**src/rtl/ctrl_pkg.sv**
```systemverilog
// Shared types and encodings for the RV32I multi-cycle control FSM.
// Control encodings match the single-cycle datapath so its decoders are reused.
package ctrl_pkg;

  typedef enum logic [2:0] {
    ST_FETCH  = 3'd0,
    ST_DECODE = 3'd1,
    ST_EXEC   = 3'd2,
    ST_MEM    = 3'd3,
    ST_WB     = 3'd4,
    ST_FAULT  = 3'd5
  } state_t;

  typedef enum logic [2:0] {
    CLS_NONE   = 3'd0,
    CLS_LOAD   = 3'd1,
    CLS_OPIMM  = 3'd2,
    CLS_STORE  = 3'd3,
    CLS_OP     = 3'd4,
    CLS_BRANCH = 3'd5
  } class_t;

  localparam logic [6:0] OPC_LOAD   = 7'b0000011;
  localparam logic [6:0] OPC_OPIMM  = 7'b0010011;
  localparam logic [6:0] OPC_STORE  = 7'b0100011;
  localparam logic [6:0] OPC_OP     = 7'b0110011;
  localparam logic [6:0] OPC_BRANCH = 7'b1100011;

  localparam logic [2:0] IMM_I     = 3'b000;
  localparam logic [2:0] IMM_S     = 3'b001;
  localparam logic [2:0] IMM_B     = 3'b010;
  localparam logic [2:0] IMM_SHIFT = 3'b101;

  localparam logic [1:0] ALUOP_ADD   = 2'b00;
  localparam logic [1:0] ALUOP_BR    = 2'b01;
  localparam logic [1:0] ALUOP_FUNCT = 2'b10;

  // FETCH and MEM are the only states that own the memory port.
  function automatic logic is_mem_state(state_t s);
    return (s == ST_FETCH) || (s == ST_MEM);
  endfunction

endpackage

```
**src/rtl/op_class_decoder.sv**
```systemverilog
// Combinational decode: opcode -> instruction class, and registered class +
// funct3 -> ALU operand/immediate/operation controls.
module op_class_decoder
  import ctrl_pkg::*;
(
  input  logic [6:0] opcode_i,
  input  logic [2:0] funct_3_i,
  input  logic [2:0] cls_i,
  output logic [2:0] cls_o,
  output logic [2:0] imm_src_o,
  output logic       alu_src_o,
  output logic [1:0] alu_op_o
);

  class_t cls;
  assign cls = class_t'(cls_i);

  always_comb begin
    cls_o = CLS_NONE;
    case (opcode_i)
      OPC_LOAD:   cls_o = CLS_LOAD;
      OPC_OPIMM:  cls_o = CLS_OPIMM;
      OPC_STORE:  cls_o = CLS_STORE;
      OPC_OP:     cls_o = CLS_OP;
      OPC_BRANCH: cls_o = CLS_BRANCH;
      default:    cls_o = CLS_NONE;
    endcase
  end

  always_comb begin
    imm_src_o = IMM_I;
    alu_src_o = 1'b0;
    alu_op_o  = ALUOP_ADD;
    case (cls)
      CLS_OPIMM: begin
        alu_src_o = 1'b1;
        alu_op_o  = ALUOP_FUNCT;
        // SLLI/SRLI/SRAI carry a shamt field rather than a full I-immediate.
        if (funct_3_i == 3'b001 || funct_3_i == 3'b101) imm_src_o = IMM_SHIFT;
      end
      CLS_OP: alu_op_o = ALUOP_FUNCT;
      CLS_LOAD: alu_src_o = 1'b1;
      CLS_STORE: begin
        alu_src_o = 1'b1;
        imm_src_o = IMM_S;
      end
      CLS_BRANCH: begin
        alu_op_o  = ALUOP_BR;
        imm_src_o = IMM_B;
      end
      default: ;
    endcase
  end

endmodule

```
**src/rtl/multicycle_ctrl.sv**
```systemverilog
// Multi-cycle RV32I control FSM: FETCH/DECODE/EXEC/MEM/WB over a shared
// memory port, with a per-request wait timeout and a sticky FAULT state.
module multicycle_ctrl
  import ctrl_pkg::*;
#(
  parameter int MEM_TIMEOUT = 15,
  parameter int CNT_W       = 8
) (
  input  logic       clk_i,
  input  logic       rst_n_i,
  input  logic [6:0] opcode_i,
  input  logic [2:0] funct_3_i,
  input  logic       zero_i,
  input  logic       mem_rdy_i,
  output logic       mem_req_o,
  output logic       mem_we_o,
  output logic       adr_src_o,
  output logic       ir_wr_en_o,
  output logic       pc_wr_en_o,
  output logic       pc_src_o,
  output logic       reg_wr_en_o,
  output logic       alu_src_o,
  output logic [2:0] imm_src_o,
  output logic [1:0] alu_op_o,
  output logic       result_src_o,
  output logic       fault_o,
  output logic [2:0] state_o
);

  localparam logic [CNT_W-1:0] TIMEOUT_C = CNT_W'(MEM_TIMEOUT);

  state_t            state_q, state_d;
  class_t            class_q, class_d;
  logic [CNT_W-1:0]  wait_q, wait_d;

  logic [2:0] dec_cls;
  logic [2:0] dec_imm_src;
  logic       dec_alu_src;
  logic [1:0] dec_alu_op;

  logic       req, we, adr, ir_wr, pc_wr, pc_src, reg_wr, alu_src, res_src;
  logic [2:0] imm_src;
  logic [1:0] alu_op;
  logic       timeout;

  op_class_decoder u_dec (
    .opcode_i  (opcode_i),
    .funct_3_i (funct_3_i),
    .cls_i     (class_q),
    .cls_o     (dec_cls),
    .imm_src_o (dec_imm_src),
    .alu_src_o (dec_alu_src),
    .alu_op_o  (dec_alu_op)
  );

  assign timeout = (wait_q == TIMEOUT_C);

  always_ff @(posedge clk_i or negedge rst_n_i) begin
    if (!rst_n_i) begin
      state_q <= ST_FETCH;
      class_q <= CLS_NONE;
      wait_q  <= '0;
    end else begin
      state_q <= state_d;
      class_q <= class_d;
      wait_q  <= wait_d;
    end
  end

  // Handshake: mem_req/mem_we/adr_src are pure functions of state and class,
  // so they hold steady from request until the mem_rdy_i cycle that completes
  // it; mem_rdy_i is only looked at in FETCH and MEM.
  always_comb begin
    state_d = state_q;
    class_d = class_q;
    req     = 1'b0;
    we      = 1'b0;
    adr     = 1'b0;
    ir_wr   = 1'b0;
    pc_wr   = 1'b0;
    pc_src  = 1'b0;
    reg_wr  = 1'b0;
    alu_src = 1'b0;
    imm_src = IMM_I;
    alu_op  = ALUOP_ADD;
    res_src = 1'b0;
    case (state_q)
      ST_FETCH: begin
        req = 1'b1;
        if (mem_rdy_i) begin
          ir_wr   = 1'b1;
          state_d = ST_DECODE;
        end else if (timeout) begin
          state_d = ST_FAULT;
        end
      end
      ST_DECODE: begin
        class_d = class_t'(dec_cls);
        state_d = (dec_cls == CLS_NONE) ? ST_FAULT : ST_EXEC;
      end
      ST_EXEC: begin
        alu_src = dec_alu_src;
        imm_src = dec_imm_src;
        alu_op  = dec_alu_op;
        case (class_q)
          CLS_OPIMM, CLS_OP:    state_d = ST_WB;
          CLS_LOAD, CLS_STORE:  state_d = ST_MEM;
          CLS_BRANCH: begin
            // BEQ/BLT/BLTU use funct3[0]=0; their inverses flip the flag.
            pc_wr   = 1'b1;
            pc_src  = zero_i ^ funct_3_i[0];
            state_d = ST_FETCH;
          end
          default:              state_d = ST_FAULT;
        endcase
      end
      ST_MEM: begin
        req     = 1'b1;
        adr     = 1'b1;
        we      = (class_q == CLS_STORE);
        alu_src = dec_alu_src;
        imm_src = dec_imm_src;
        alu_op  = dec_alu_op;
        if (mem_rdy_i) begin
          if (class_q == CLS_STORE) begin
            pc_wr   = 1'b1;
            state_d = ST_FETCH;
          end else begin
            state_d = ST_WB;
          end
        end else if (timeout) begin
          state_d = ST_FAULT;
        end
      end
      ST_WB: begin
        reg_wr  = 1'b1;
        res_src = (class_q == CLS_LOAD);
        pc_wr   = 1'b1;
        state_d = ST_FETCH;
      end
      ST_FAULT: state_d = ST_FAULT;
      default:  state_d = ST_FAULT;
    endcase

    // Count only while lingering in a memory state; any entry starts at zero.
    if (is_mem_state(state_q) && (state_d == state_q)) wait_d = wait_q + CNT_W'(1);
    else                                               wait_d = '0;
  end

  // Outputs are forced low while reset is held, dropping any live request.
  assign mem_req_o    = rst_n_i & req;
  assign mem_we_o     = rst_n_i & we;
  assign adr_src_o    = rst_n_i & adr;
  assign ir_wr_en_o   = rst_n_i & ir_wr;
  assign pc_wr_en_o   = rst_n_i & pc_wr;
  assign pc_src_o     = rst_n_i & pc_src;
  assign reg_wr_en_o  = rst_n_i & reg_wr;
  assign alu_src_o    = rst_n_i & alu_src;
  assign imm_src_o    = rst_n_i ? imm_src : 3'b000;
  assign alu_op_o     = rst_n_i ? alu_op : 2'b00;
  assign result_src_o = rst_n_i & res_src;
  assign fault_o      = rst_n_i & (state_q == ST_FAULT);
  assign state_o      = state_q;

endmodule

```
**config.mk**
```make
export PLATFORM = asap7
export DESIGN_NAME = multicycle_ctrl
export DESIGN_NICKNAME = d
export VERILOG_FILES = /design/src/rtl/ctrl_pkg.sv /design/src/rtl/op_class_decoder.sv /design/src/rtl/multicycle_ctrl.sv
export SDC_FILE = /design/constraint.sdc
export NUM_CORES = 1
export LEC_CHECK = 0
export BUFFER_PORTS_ARGS = -buffer_cell BUFx4_ASAP7_75t_R
export CAP_MARGIN = 20
export CORE_UTILIZATION = 57
export CORNER = BC
export CTS_CLUSTER_SIZE = 25
export DETAILED_ROUTE_END_ITERATION = 8
export PLACE_DENSITY = 0.93
export SKIP_LAST_GASP = 1
export SLEW_MARGIN = 20
export SYNTH_ARGS = -nofsm -noshare
export SYNTH_HDL_FRONTEND = slang
export SYNTH_SLANG_ARGS = --single-unit
```
**constraint.sdc**
```tcl
# times in ps, capacitances in fF
create_clock -name clk_i -period 530 [get_ports clk_i]
set_clock_uncertainty 20 [all_clocks]
set_input_delay 26.5 -clock clk_i [delete_from_list [all_inputs] [get_ports clk_i]]
set_output_delay 26.5 -clock clk_i [all_outputs]
set_load 2 [all_outputs]
```
# After elaboration in Yosys (flattened, before gate mapping)
# Cells that the tools add are included.
dict set report word_totals {
  latchBits 0
  ramBits 0
  elab_cells 75
  reg_bits 14
  n_memories 0
  mem_bits_ro 0
  out_inout_bits 18
  inputBits 14
}
dict set report classes {
  eq_ne 19
  n_addsub 1
  reduce_logical 10
  shift 0
  n_div 0
  magnitude_cmp 0
  mul 0
  bitwise_logic 11
  mux 31
}
# cell count
set ops {}
lappend ops {{one-hot mux 3 bit (5 select lines)} 2}
lappend ops {{two-way mux 3 bit} 8}
lappend ops {{one-hot mux 3 bit (3 select lines)} 2}
lappend ops {{equality test 3 bit (second input constant)} 5}
lappend ops {{equality test 7 x 6 -> 1 bit (second input constant)} 2}
lappend ops {{two-way mux 1 bit} 14}
lappend ops {{equality test 3 x 2 -> 1 bit (second input constant)} 4}
lappend ops {{AND 1 bit} 10}
lappend ops {{equality test 3 x 1 -> 1 bit (second input constant)} 3}
lappend ops {{adder 8 x 1 -> 8 bit (second input constant)} 1}
lappend ops {{equality test 8 x 4 -> 1 bit (second input constant)} 1}
lappend ops {{two-way mux 8 bit} 1}
lappend ops {{OR reduction 2 bit} 4}
lappend ops {{equality test 7 x 2 -> 1 bit (second input constant)} 1}
lappend ops {{equality test 7 x 5 -> 1 bit (second input constant)} 1}
lappend ops {{equality test 7 bit (second input constant)} 1}
lappend ops {{zero test 3 bit} 2}
lappend ops {{two-way mux 2 bit} 2}
lappend ops {{one-hot mux 2 bit (2 select lines)} 1}
lappend ops {{equality test 3 bit} 1}
lappend ops {{one-hot mux 1 bit (3 select lines)} 1}
lappend ops {{OR reduction 3 bit} 1}
lappend ops {{logical OR 1 bit} 2}
lappend ops {{logical AND 1 bit} 1}
lappend ops {{bitwise XOR 1 bit} 1}

# Depth between registers and ports, before layout
# Gate-level depths: netlist of the first run.
dict set report logic_depth {
  ltp_word 8
  ltp_mapped 7
  ltp_nobuf 6
}

# Hierarchy
# Synthesis of the first run repeated with hierarchy kept, for this count alone.
dict set report hier_totals {
  cells_unflattened 125
  area_unflattened_um2 15.863
}
# module seq_area_each_um2 n_inst cells_each area_each_um2
set modules_own_cells {}
lappend modules_own_cells {multicycle_ctrl 5.307 1 103 13.968}
lappend modules_own_cells {op_class_decoder 0.000 1 22 1.895}

# Least setup slack after synthesis of the first run
# No wires, ideal clock.
dict set report synth_timing {
  path_kind {register to register}
  startpoint {register wait_q[0]}
  endpoint {register wait_q[1]}
  slack_ps 305.2
  path_stages_with_launch 6
  t_arrival_ps 199.8
  path_buffers 0
  path_cell_list {DFFASRHQNx1 > OR4x2 > OA33x2 > OA211x2 > OA211x2 > AND2x2}
}
dict set report synth_between {
  elab_chain_len 7
  elab_cells_between_ends 9
}
# item line
set synth_lines {}
lappend synth_lines {{from (decl)} multicycle_ctrl.sv:34} ;# logic [CNT_W-1:0] wait_q, wait_d;
lappend synth_lines {{from (signal assigned)} multicycle_ctrl.sv:66} ;# wait_q <= wait_d;
lappend synth_lines {{equality test 8 x 4 -> 1 bit} multicycle_ctrl.sv:56} ;# assign timeout = (wait_q == TIMEOUT_C);
lappend synth_lines {{two-way mux 3 bit} {multicycle_ctrl.sv:93, multicycle_ctrl.sv:131}}
lappend synth_lines {{two-way mux 3 bit, on equally long branches} {multicycle_ctrl.sv:124, multicycle_ctrl.sv:90}}
lappend synth_lines {{one-hot mux 3 bit (5 select lines)} multicycle_ctrl.sv:87} ;# case (state_q)
lappend synth_lines {{equality test 3 bit} multicycle_ctrl.sv:146} ;# if (is_mem_state(state_q) && (state_d == state_q)) wait_d = wait_q + CNT_W'(1);
lappend synth_lines {{logical AND 1 bit} multicycle_ctrl.sv:146}
lappend synth_lines {{two-way mux 8 bit (*)} multicycle_ctrl.sv:146}
lappend synth_lines {{via wait_d[1]} multicycle_ctrl.sv:34}
# Mark *: on every way through the listed nets, which the timed path passes. The rest lies on a longest branch.
# A chain may end at the register's enable or synchronous reset.

# Worst setup path in the final report of the first run
dict set report layout_timing {
  startpoint {register state_q[2] (netlist: state_o[2])}
  endpoint {output port pc_wr_en_o}
}
dict set report layout_between {
  elab_chain_len 3
  elab_cells_between_ends 5
}
# item line
set layout_lines {}
lappend layout_lines {{from (decl)} multicycle_ctrl.sv:32} ;# state_t state_q, state_d;
lappend layout_lines {{from (signal assigned)} multicycle_ctrl.sv:64} ;# state_q <= state_d;
lappend layout_lines {{equality test 3 bit / equality test 3 x 2 -> 1 bit (equally long branches)} multicycle_ctrl.sv:87}
lappend layout_lines {{one-hot mux 1 bit (3 select lines) (*)} multicycle_ctrl.sv:87}
lappend layout_lines {{AND 1 bit (*)} multicycle_ctrl.sv:155} ;# assign pc_wr_en_o = rst_n_i & pc_wr;
lappend layout_lines {{to (decl)} multicycle_ctrl.sv:19} ;# output logic pc_wr_en_o,
# Mark *: on every way between the ends. The rest lies on a longest branch, timed or not.

==> flow_summary.yaml, run 1 <==
timing:
  finalSetupTns_ps: 0
  hold_violations: 0
  rsz0062_at_grt: "no"
  setup_slack_ps: 267
  setup_viol: 0
  tightest_slew_ps: 78.3
  timing.final.crit_share: 0.495
  period_needed_ps: 263
  maxSlewViolCount: 0
  max_slew_margin: 0.755
  fmax_ghz: 3.81
die:
  fp.coreArea_um2: 26.6
  die_width_um: 7.23
  start_util: 0.587
  num_rows: 19
  die_y_um: 7.23
  dieArea_um2: 52.3
  num_io_pins: 32
synthesis:
  synth_area_um2: 15.6
  synthArstFlopShare: 1.00
  synth-seq-area-share: 0.340
  synth_cells: 121
  ys_seq_elements: 14
  synth_ff_type: "DFFASRHQNx1"
  synth_area_per_cell_um2: 0.129
  ys_types: 31
  ys_warn_count: 1
worst_setup_path:
  crit_fanout: 14
  required_ps: 484
  r2r-start: "state_o[0]"
  crit_path_end_kind: "primary output"
  critPathArrivalTime_ps: 216
  rr_endpoint: "wait_q[7]"
  rrSetupSlack_ps: 275
  critical_path_class: "reg -> out"
  reg2regPathDepth: 6
  critPathLaunchType: "flop"
clock_network:
  cts_sinks: 14
  cts-root-buf: "BUFx2"
  htree_levels: 1
  clkTransAtPathRegs_ps: 19
  tritoncts: "done"
  cts_inserted_buffers: 3
  clockBufferDepth: 2
  clk_latency_ps: 32
routing:
  wl_m3_um: 174
  wl_per_cell_um: 1.59
  vias: 1324
  wl_m2_um: 98
  wl_um: 326
  drtIter0Drc: 21
  via_per_inst: 6.46
  drc: 0
  wl_m4_um: 37
  first_pass_iters: 2
  antenna_left: 0
hold_path:
  hp-start: "opcode_i[5]"
  hold_path_depth: 4
  hold-path-endpoint: "class_q[2]"
  min_path_type: "in -> reg"
grt:
  grt_max_degree: 15
  grt_usage: 0.0803
  grt_pass1_vias: 1304
  grt_pass1_wl_um: 537
  overflow: 0
cells_and_area:
  final_common_cell: "BUFx4"
  fin_cells: 205
  nNetsFinal: 182
  n_antenna_cell: 0
  areaGrowthSynthToFinish_pct: 32.2
  final_layout_size_suffix_gt1_frac: 0.437
  final_cell_mix: "30 x BUFx4, 16 x AND3x1, 14 x DFFASRHQNx1, 14 x TIEHIx1, 11 x INVx1"
  stdcell_area_um2: 20.6
pwr:
  sequentialPowerShare: 0.392
  power_density_nw_per_um2: 3180
  power_mw: 0.0657
  power_frac_comb: 0.159
  internal-power_mw: 0.0474
  switching_share: 0.278
  peakVddDrop_v: 0.00146
  leakage_nw: 12.8
  p_clk_frac: 0.450
  p_sw_mw: 0.0182
place:
  dp_cells: 197
  port-buffer-count: 30
  gp_congestion: 0.476
  hpwl_um: 257
  place_area_um2: 19.9
  preCtsSetupSlack_ps: 282
outcome:
  status: "completed"
flow_run:
  cap_violations: 0
-- power by group through the flow --
stage | Sequential, mW | Combinational (mW) | Clock, mW
2_1_floorplan | 0.0266 | 0.00438 | 0
3_3_place_gp | 0.0265 | 0.00944 | 0
3_5_place_dp | 0.0265 | 0.00967 | 0
4_1_cts | 0.0257 | 0.0104 | 0.0299
5_1_grt | 0.0257 | 0.0108 | 0.0311
6_report | 0.0257 | 0.0104 | 0.0295
-- synthesized netlist by cell type (2+ instances only) --
library cell	instances	area share
BUFx2	3	0.014
AND2x2	9	0.050
INVx2	2	0.0075
AND4x1	5	0.033
DFFASRHQNx1	14	0.34
XOR2x2	4	0.041
AO21x1	5	0.028
XNOR2x2	2	0.021
OA21x2	5	0.033
OA211x2	5	0.037
BUFx3	2	0.011
OR3x1	5	0.028
NAND2x1	7	0.039
OR2x2	2	0.011
OR4x1	3	0.020
AND3x1	16	0.090
NOR2x1	4	0.022
OAI21x1	5	0.037
INVx1	11	0.031
-- critical path, cell delays in order, from the launching register on --
cell,delay [ps]
DFFASRHQNx1,74
AND3x1,40
AND3x1,26
AO221x1,22
BUFx4,19
-- stage by stage --
step,hold WS [ps],utilization
after floorplan,-10.4,-
after global placement,16.1,0.750
after detailed placement,16.1,0.750
after CTS,2.82,0.776
after global routing,3.45,0.776
final,3.01,0.776
-- how the worst max path moves through the flow --
stage / startpoint / endpoint / slack, ps
floorplan: wait_q[0] / wait_q[1] / 305
global placement: state_o[0] / wait_q[7] / 283
detailed placement: state_o[0] / wait_q[7] / 282
CTS: state_o[2] / pc_wr_en_o / 268
global route: state_o[2] / pc_wr_en_o / 259
finish: state_o[2] / pc_wr_en_o / 267
-- logic make-up (layout without fill, tap and decap cells) --
kind of cell,after synthesis,in the layout,synth area share
simple gates,55,55,0.323
compound gates,27,27,0.208
xor+xnor,6,6,0.0617
flops,14,14,0.340
buf+inv,18,51,0.0636
other cells,1,14,0.00280
-- sequential cells by signal, indices dropped and copies added, names as in the netlist --
name     flops
class_q      3
state_o      3
wait_q       8
-- layer usage --
metal | part of all wire | vias to the layer above | global-route usage
M1 | - | 508 | -
M2 | 0.30 | 688 | 0.163
M3 | 0.53 | 104 | 0.171
M4 | 0.11 | 24 | 0.0284
M5 | 0.049 | 0 | 0.0307
M6 | 0 | 0 | 0
M7 | 0 | - | 0
-- final cells by class --
cell class	instances	area, um^2
tap	38	1.11
sequential	14	5.31
tie	14	0.612
inverter	13	0.598
timing repair buffer	34	3.35
fill	132	5.96
multi-input combinational	88	9.26
clock buffer	4	0.394
-- timing repair --
item | in CTS | in global routing
hold buffers | 4 | 0
gates resized for setup | 0 | 0
setup buffers | 0 | 0
endpoints found under the hold margin | 16 | 0
Power figures use the tool's default switching activity.
==> run 2: changes to the inputs <==
--- a/config.mk
+++ b/config.mk
@@ -7,11 +7,11 @@
 export LEC_CHECK = 0
 export BUFFER_PORTS_ARGS = -buffer_cell BUFx4_ASAP7_75t_R
 export CAP_MARGIN = 20
-export CORE_UTILIZATION = 57
+export CORE_UTILIZATION = 53
 export CORNER = BC
 export CTS_CLUSTER_SIZE = 25
 export DETAILED_ROUTE_END_ITERATION = 8
-export PLACE_DENSITY = 0.93
+export PLACE_DENSITY = 0.88
 export SKIP_LAST_GASP = 1
 export SLEW_MARGIN = 20
 export SYNTH_ARGS = -nofsm -noshare
==> constraint.sdc (replaced) <==
# times in ps, capacitances in fF
create_clock -name clk_i -period 260 [get_ports clk_i]
set_clock_uncertainty 20 [all_clocks]
set_input_delay 13 -clock clk_i [delete_from_list [all_inputs] [get_ports clk_i]]
set_output_delay 13 -clock clk_i [all_outputs]
set_load 2 [all_outputs]
==> run 2 against run 1 <==
- utilization is 0.52 points higher
- die area is 5.4% higher
- non-clock buffer count is 10 higher
- setup slack worse by 260 ps
- worst hold slack better by 0.33 ps
- sequential share of layout area is 0.95 points lower
- critical path depth stayed put
- global-route usage is 0.079 points lower
- flip-flop and latch count stayed put
- critical path type unchanged
==> flow_summary.yaml, run 2 (synthesis gave the netlist of run 1 again) <==
routing:
  via_per_inst: 6.34
  wl_m3_um: 174
  wl_um: 331
  first_pass_iters: 2
  drc: 0
  wl_m2_um: 109
  antenna_left: 0
  wl_m4_um: 29
  wl_per_cell_um: 1.54
  drtIter0Drc: 42
  vias: 1363
timing:
  timing.final.crit_share: 0.963
  finalSetupTns_ps: 0
  period_needed_ps: 250
  fmax_ghz: 3.99
  setup_viol: 0
  tightest_slew_ps: 78.5
  maxSlewViolCount: 0
  hold_violations: 0
  rsz0062_at_grt: "no"
  max_slew_margin: 0.755
cells_and_area:
  final_common_cell: "BUFx4"
  final_layout_size_suffix_gt1_frac: 0.469
  largest_register_ff_count: 8
  register_area_um2: 5.31
  regMostFlops: "wait_q"
  final_cell_mix: "30 x BUFx4, 16 x AND3x1, 14 x DFFASRHQNx1, 14 x TIEHIx1, 13 x BUFx2"
  areaGrowthSynthToFinish_pct: 37.3
  n_antenna_cell: 0
  multi_input_area_um2: 9.26
  fin_cells: 215
  nNetsFinal: 192
  fillers: 150
worst_setup_path:
  crit_fanout: 14
  path_buf_inv: 1
  crit_path_end_kind: "primary output"
  crit_slowest_cell: "DFFASRHQNx1"
  rrSetupSlack_ps: 25
  crit_chain: "AND3x1 -> AND3x1 -> AO221x1 -> BUFx4"
  crit_family: "flip-flops"
  required_ps: 227
  critical_path_class: "reg -> out"
  critPathArrivalTime_ps: 217
  slowest_delay_ps: 74
  critPathLaunchType: "flop"
  crit_top_cell: "AND3x1"
place:
  dp_cells: 201
  port-buffer-count: 30
  gp_congestion: 0.490
  hpwl_um: 267
pwr:
  p_clk_frac: 0.441
  power_density_nw_per_um2: 6290
  internal-power_mw: 0.0980
  power_mw: 0.135
  sequentialPowerShare: 0.390
  peakVddDrop_v: 0.00376
  switching_share: 0.273
  power_frac_comb: 0.169
  p_sw_mw: 0.0367
  leakage_nw: 13.6
clock_network:
  clkTransAtPathRegs_ps: 20
  cts_hold_buf: 10
  clk_latency_ps: 32
  clockBufferDepth: 2
  cts_sinks: 14
  postCtsSetupBuffers: 0
  cts-root-buf: "BUFx2"
  cts_resized: 0
  htree_levels: 1
  cts_inserted_buffers: 3
  tritoncts: "done"
die:
  fp.coreArea_um2: 27.4
  num_rows: 19
  die_width_um: 7.43
  start_util: 0.569
  dieArea_um2: 55.1
  die_y_um: 7.43
  num_io_pins: 32
grt:
  grt_usage: 0.0795
  overflow: 0
  grt_pass1_vias: 1313
  grt_pass1_wl_um: 579
  grt_max_degree: 15
flow_run:
  cap_violations: 0
hold_path:
  min_path_type: "in -> reg"
outcome:
  status: "completed"
## run 2: cell types whose count changed in the layout (fill, tap and decap cells not counted), sizes merged
| cell | delta |
|---|---|
| BUF | +10 |
## run 2: worst register-to-register path: stages (launching register included)
cell,delay [ps]
DFFASRHQNx1,54
OR4x2,44
OA33x2,31
OA211x2,28
OA211x2,34
AND2x2,20
## run 2: per-layer routing
layer | GRT usage | share of wire
M2 | 0.169 | 0.33
M3 | 0.162 | 0.53
M4 | 0.0246 | 0.088
M5 | 0.0325 | 0.051
M6 | 0 | 0
M7 | 0 | 0
## run 2: area by class of cell
class / count / area share
multi-input cells: 88 / 0.432
flip-flops and latches: 14 / 0.248
repair buffers: 44 / 0.193
well taps: 38 / 0.0517
tie cells: 14 / 0.0286
inverters: 13 / 0.0279
clock buffers: 4 / 0.0184
## run 2: metrics by stage
| stage | util | instance area (um^2) | worst slack, ps | hold WS (ps) |
|---|---|---|---|---|
| CTS | 0.781 | 21.4 | 11.6 | 3.54 |
| global route | 0.781 | 21.4 | 4.26 | 2.87 |
| finish | 0.781 | 21.4 | 9.66 | 3.34 |
| floorplan | - | 16.2 | 35.2 | -23.9 |
| detailed placement | 0.740 | 20.3 | 30.2 | 2.54 |
| global placement | 0.740 | 20.3 | 32.3 | 2.59 |
## run 2: final timing paths
kind,startpoint,to,depth (start not counted)
setup / recovery,state_o[2],pc_wr_en_o,4
hold / removal,opcode_i[5],class_q[2],5
setup reg to reg,wait_q[1],wait_q[7],5
hold reg to reg,class_q[0],class_q[0],1
max in group asynchronous,rst_n_i,class_q[0],4
min in group asynchronous,rst_n_i,wait_q[4],4
## run 2: power groups by stage
stage | Clock [mW] | Combinational [mW] | Sequential [mW]
after floorplan | 0 | 0.00893 | 0.0541
after global placement | 0 | 0.0193 | 0.0541
after detailed placement | 0 | 0.0197 | 0.0541
after CTS | 0.0595 | 0.0227 | 0.0525
after global routing | 0.0626 | 0.0238 | 0.0524
final | 0.0594 | 0.0228 | 0.0525
==> run 3: changes to the inputs <==
--- a/config.mk
+++ b/config.mk
@@ -11,9 +11,10 @@
 export CORNER = BC
 export CTS_CLUSTER_SIZE = 25
 export DETAILED_ROUTE_END_ITERATION = 8
-export PLACE_DENSITY = 0.88
+export PLACE_DENSITY = 0.8
 export SKIP_LAST_GASP = 1
-export SLEW_MARGIN = 20
 export SYNTH_ARGS = -nofsm -noshare
 export SYNTH_HDL_FRONTEND = slang
+export SYNTH_HIERARCHICAL = 1
+export SYNTH_MINIMUM_KEEP_SIZE = 0
 export SYNTH_SLANG_ARGS = --single-unit
==> run 3 against run 2 <==
- power increased by 23%
- routed wire length increased by 3.3%
- global-route usage decreased by 0.40 points
- critical path depth increased by 1
- register-to-register slack improved by 12 ps
- utilization decreased by 1.2 points
- combinational power increased by 93%
- cell count unchanged
- clock power increased by 3.9%
- critical path type unchanged
- largest power group unchanged
- highest routed layer unchanged
==> flow_summary.yaml, run 3 <==
outcome:
  status: "completed"
synthesis:
  ys_warn_count: 33
  ys_seq_elements: 14
  synthArstFlopShare: 1.00
  synth_most_common_cell: "AND3x1"
  synth_area_per_cell_um2: 0.127
  ys_types: 29
  yosysTopAreaCell: "DFFASRHQNx1"
  synth_cells: 125
  synth_ff_type: "DFFASRHQNx1"
  synth_area_um2: 15.9
  yosys-top-cells-count: "17 x AND3x1, 14 x DFFASRHQNx1, 11 x AND2x2, 11 x INVx1"
  synth.top_cell.area_share: 0.335
  synth-seq-area-share: 0.335
  ys_top_cells_by_area: "DFFASRHQNx1 33%, AND3x1 9.4%, XOR2x2 7.1%"
timing:
  timing.final.crit_share: 0.952
  fin_hold_ws_ps: 3.24
  finalSetupTns_ps: 0
  period_needed_ps: 247
  setup_viol: 0
  rsz0062_at_grt: "no"
  fmax_ghz: 4.04
  maxSlewViolCount: 0
  hold_violations: 0
  tightest_slew_ps: 74.5
  max_slew_margin: 0.767
grt:
  use_m4: 0.0333
  grt_pass1_vias: 1286
  m3_usage: 0.159
  grt_usage: 0.0755
  grt_pass1_wl_um: 560
  overflow: 0
  grt_most_used_layer: "M3"
  grtUsagem2: 0.148
  grt_max_degree: 15
cells_and_area:
  areaGrowthSynthToFinish_pct: 34.3
  nNetsFinal: 192
  utilization: 0.769
  final_cell_mix: "30 x BUFx4, 17 x AND3x1, 14 x DFFASRHQNx1, 14 x TIEHIx1"
  final_common_cell: "BUFx4"
  fin_cells: 215
  regMostFlops: "wait_q"
  n_antenna_cell: 0
  largest_register_ff_count: 8
  final_layout_size_suffix_gt1_frac: 0.492
pwr:
  power_density_nw_per_um2: 7780
  power_mw: 0.166
  leakage_nw: 13.5
  peakVddDrop_v: 0.00482
worst_setup_path:
  required_ps: 227
  crit_path_end_kind: "primary output"
  critical_path_class: "reg -> out"
  slowest_delay_ps: 61
  crit_slowest_cell: "DFFASRHQNx1"
  critPathArrivalTime_ps: 214
  crit_fanout: 8
  critPathLaunchType: "flop"
  crit_chain: "INVx2 -> AND3x1 -> AND5x1 -> AND2x2 -> BUFx4"
clock_network:
  cts_inserted_buffers: 3
  cts_sinks: 14
  cts_resized: 0
  cts-root-buf: "BUFx2"
  clkTransAtPathRegs_ps: 20
  clk_latency_ps: 33
  clockBufferDepth: 2
  tritoncts: "done"
  htree_levels: 1
routing:
  wl_um: 342
  vias: 1368
  wl_per_cell_um: 1.59
  via_per_inst: 6.36
  antenna_left: 0
  first_pass_iters: 2
  drc: 0
  drtIter0Drc: 40
place:
  hpwl_um: 260
  dp_cells: 203
  gp_congestion: 0.484
  port-buffer-count: 30
flow_run:
  cap_violations: 0
die:
  die_width_um: 7.47
  dieArea_um2: 55.8
  num_rows: 19
  fp.coreArea_um2: 27.7
  die_y_um: 7.47
  start_util: 0.573
  num_io_pins: 32
hold_path:
  min_path_type: "in -> reg"
run 3: cell count changes after synthesis, sizes merged, moves of 2 or more:
cell   previous run  this run
INV              13        17
AND2              9        12
NOR2              4         1
OAI21             5         2
OR4               4         1
XOR2              4         7
AND3             17        19
AO221             1         3
OA21              5         7
run 3: metal layers:
| layer | part of all wire | routed length [um] | up-vias |
|---|---|---|---|
| M1 | - | - | 528 |
| M2 | 0.32 | 111 | 722 |
| M3 | 0.51 | 176 | 104 |
| M4 | 0.12 | 40 | 14 |
| M5 | 0.041 | 14 | 0 |
| M6 | 0 | 0 | 0 |
| M7 | 0 | 0 | - |
run 3: final timing paths:
path	startpoint	end	slack (ps)	cells past startpoint
setup / recovery	state_o[1]	pc_src_o	13	5
hold / removal	opcode_i[6]	class_q[1]	3	5
setup reg to reg	state_o[1]	wait_q[6]	37	5
hold reg to reg	class_q[0]	class_q[0]	37	2
max in group asynchronous	rst_n_i	state_o[0]	199	4
min in group asynchronous	rst_n_i	state_o[1]	9	4
run 3: critical path: cells and delay by family, from the launching register on:
kind / cells / cell delay [ps]
buffers and inverters: 2 / 36
DFF: 1 / 61
and+or+nand+nor: 3 / 83
run 3: cells by family (layout without fill, tap and decap cells):
logic type | after synthesis | count (layout) | synth area share
compound gates | 27 | 27 | 0.191
xor+xnor | 8 | 8 | 0.0809
buf+inv | 21 | 60 | 0.0790
flops | 14 | 14 | 0.335
other cells | 1 | 14 | 0.00276
simple gates | 54 | 54 | 0.312
run 3: power breakdown:
| part | leakage [nW] | total, mW | switching [mW] | internal [mW] |
|---|---|---|---|---|
| Clock | 0.283 | 0.0617 | 0.0288 | 0.0328 |
| Sequential | 1.47 | 0.0600 | 0.00520 | 0.0548 |
| Combinational | 11.8 | 0.0441 | 0.0225 | 0.0216 |
run 3: cell type report:
| cell class | count | area, um^2 |
|---|---|---|
| multi-input cells | 89 | 9.26 |
| flip-flops and latches | 14 | 5.31 |
| repair buffers | 39 | 3.78 |
| tie cells | 14 | 0.612 |
| inverters | 17 | 0.846 |
| clock buffers | 4 | 0.394 |
| fillers | 143 | 6.40 |
| well taps | 38 | 1.11 |
run 3: timing repair:
item	CTS	global route
endpoints found under the setup margin	0	2
setup buffers	0	3
hold buffers	5	0
endpoints found under the hold margin	16	0
run 3: through the flow:
| stage | instance area [um^2] | setup WS [ps] |
|---|---|---|
| 3_5_place_dp | 20.3 | 34.2 |
| 2_1_floorplan | 16.4 | 48.6 |
| 3_3_place_gp | 20.3 | 35.7 |
| 5_1_grt | 21.3 | 5.96 |
| 6_report | 21.3 | 12.5 |
| 4_1_cts | 21.0 | 6.67 |
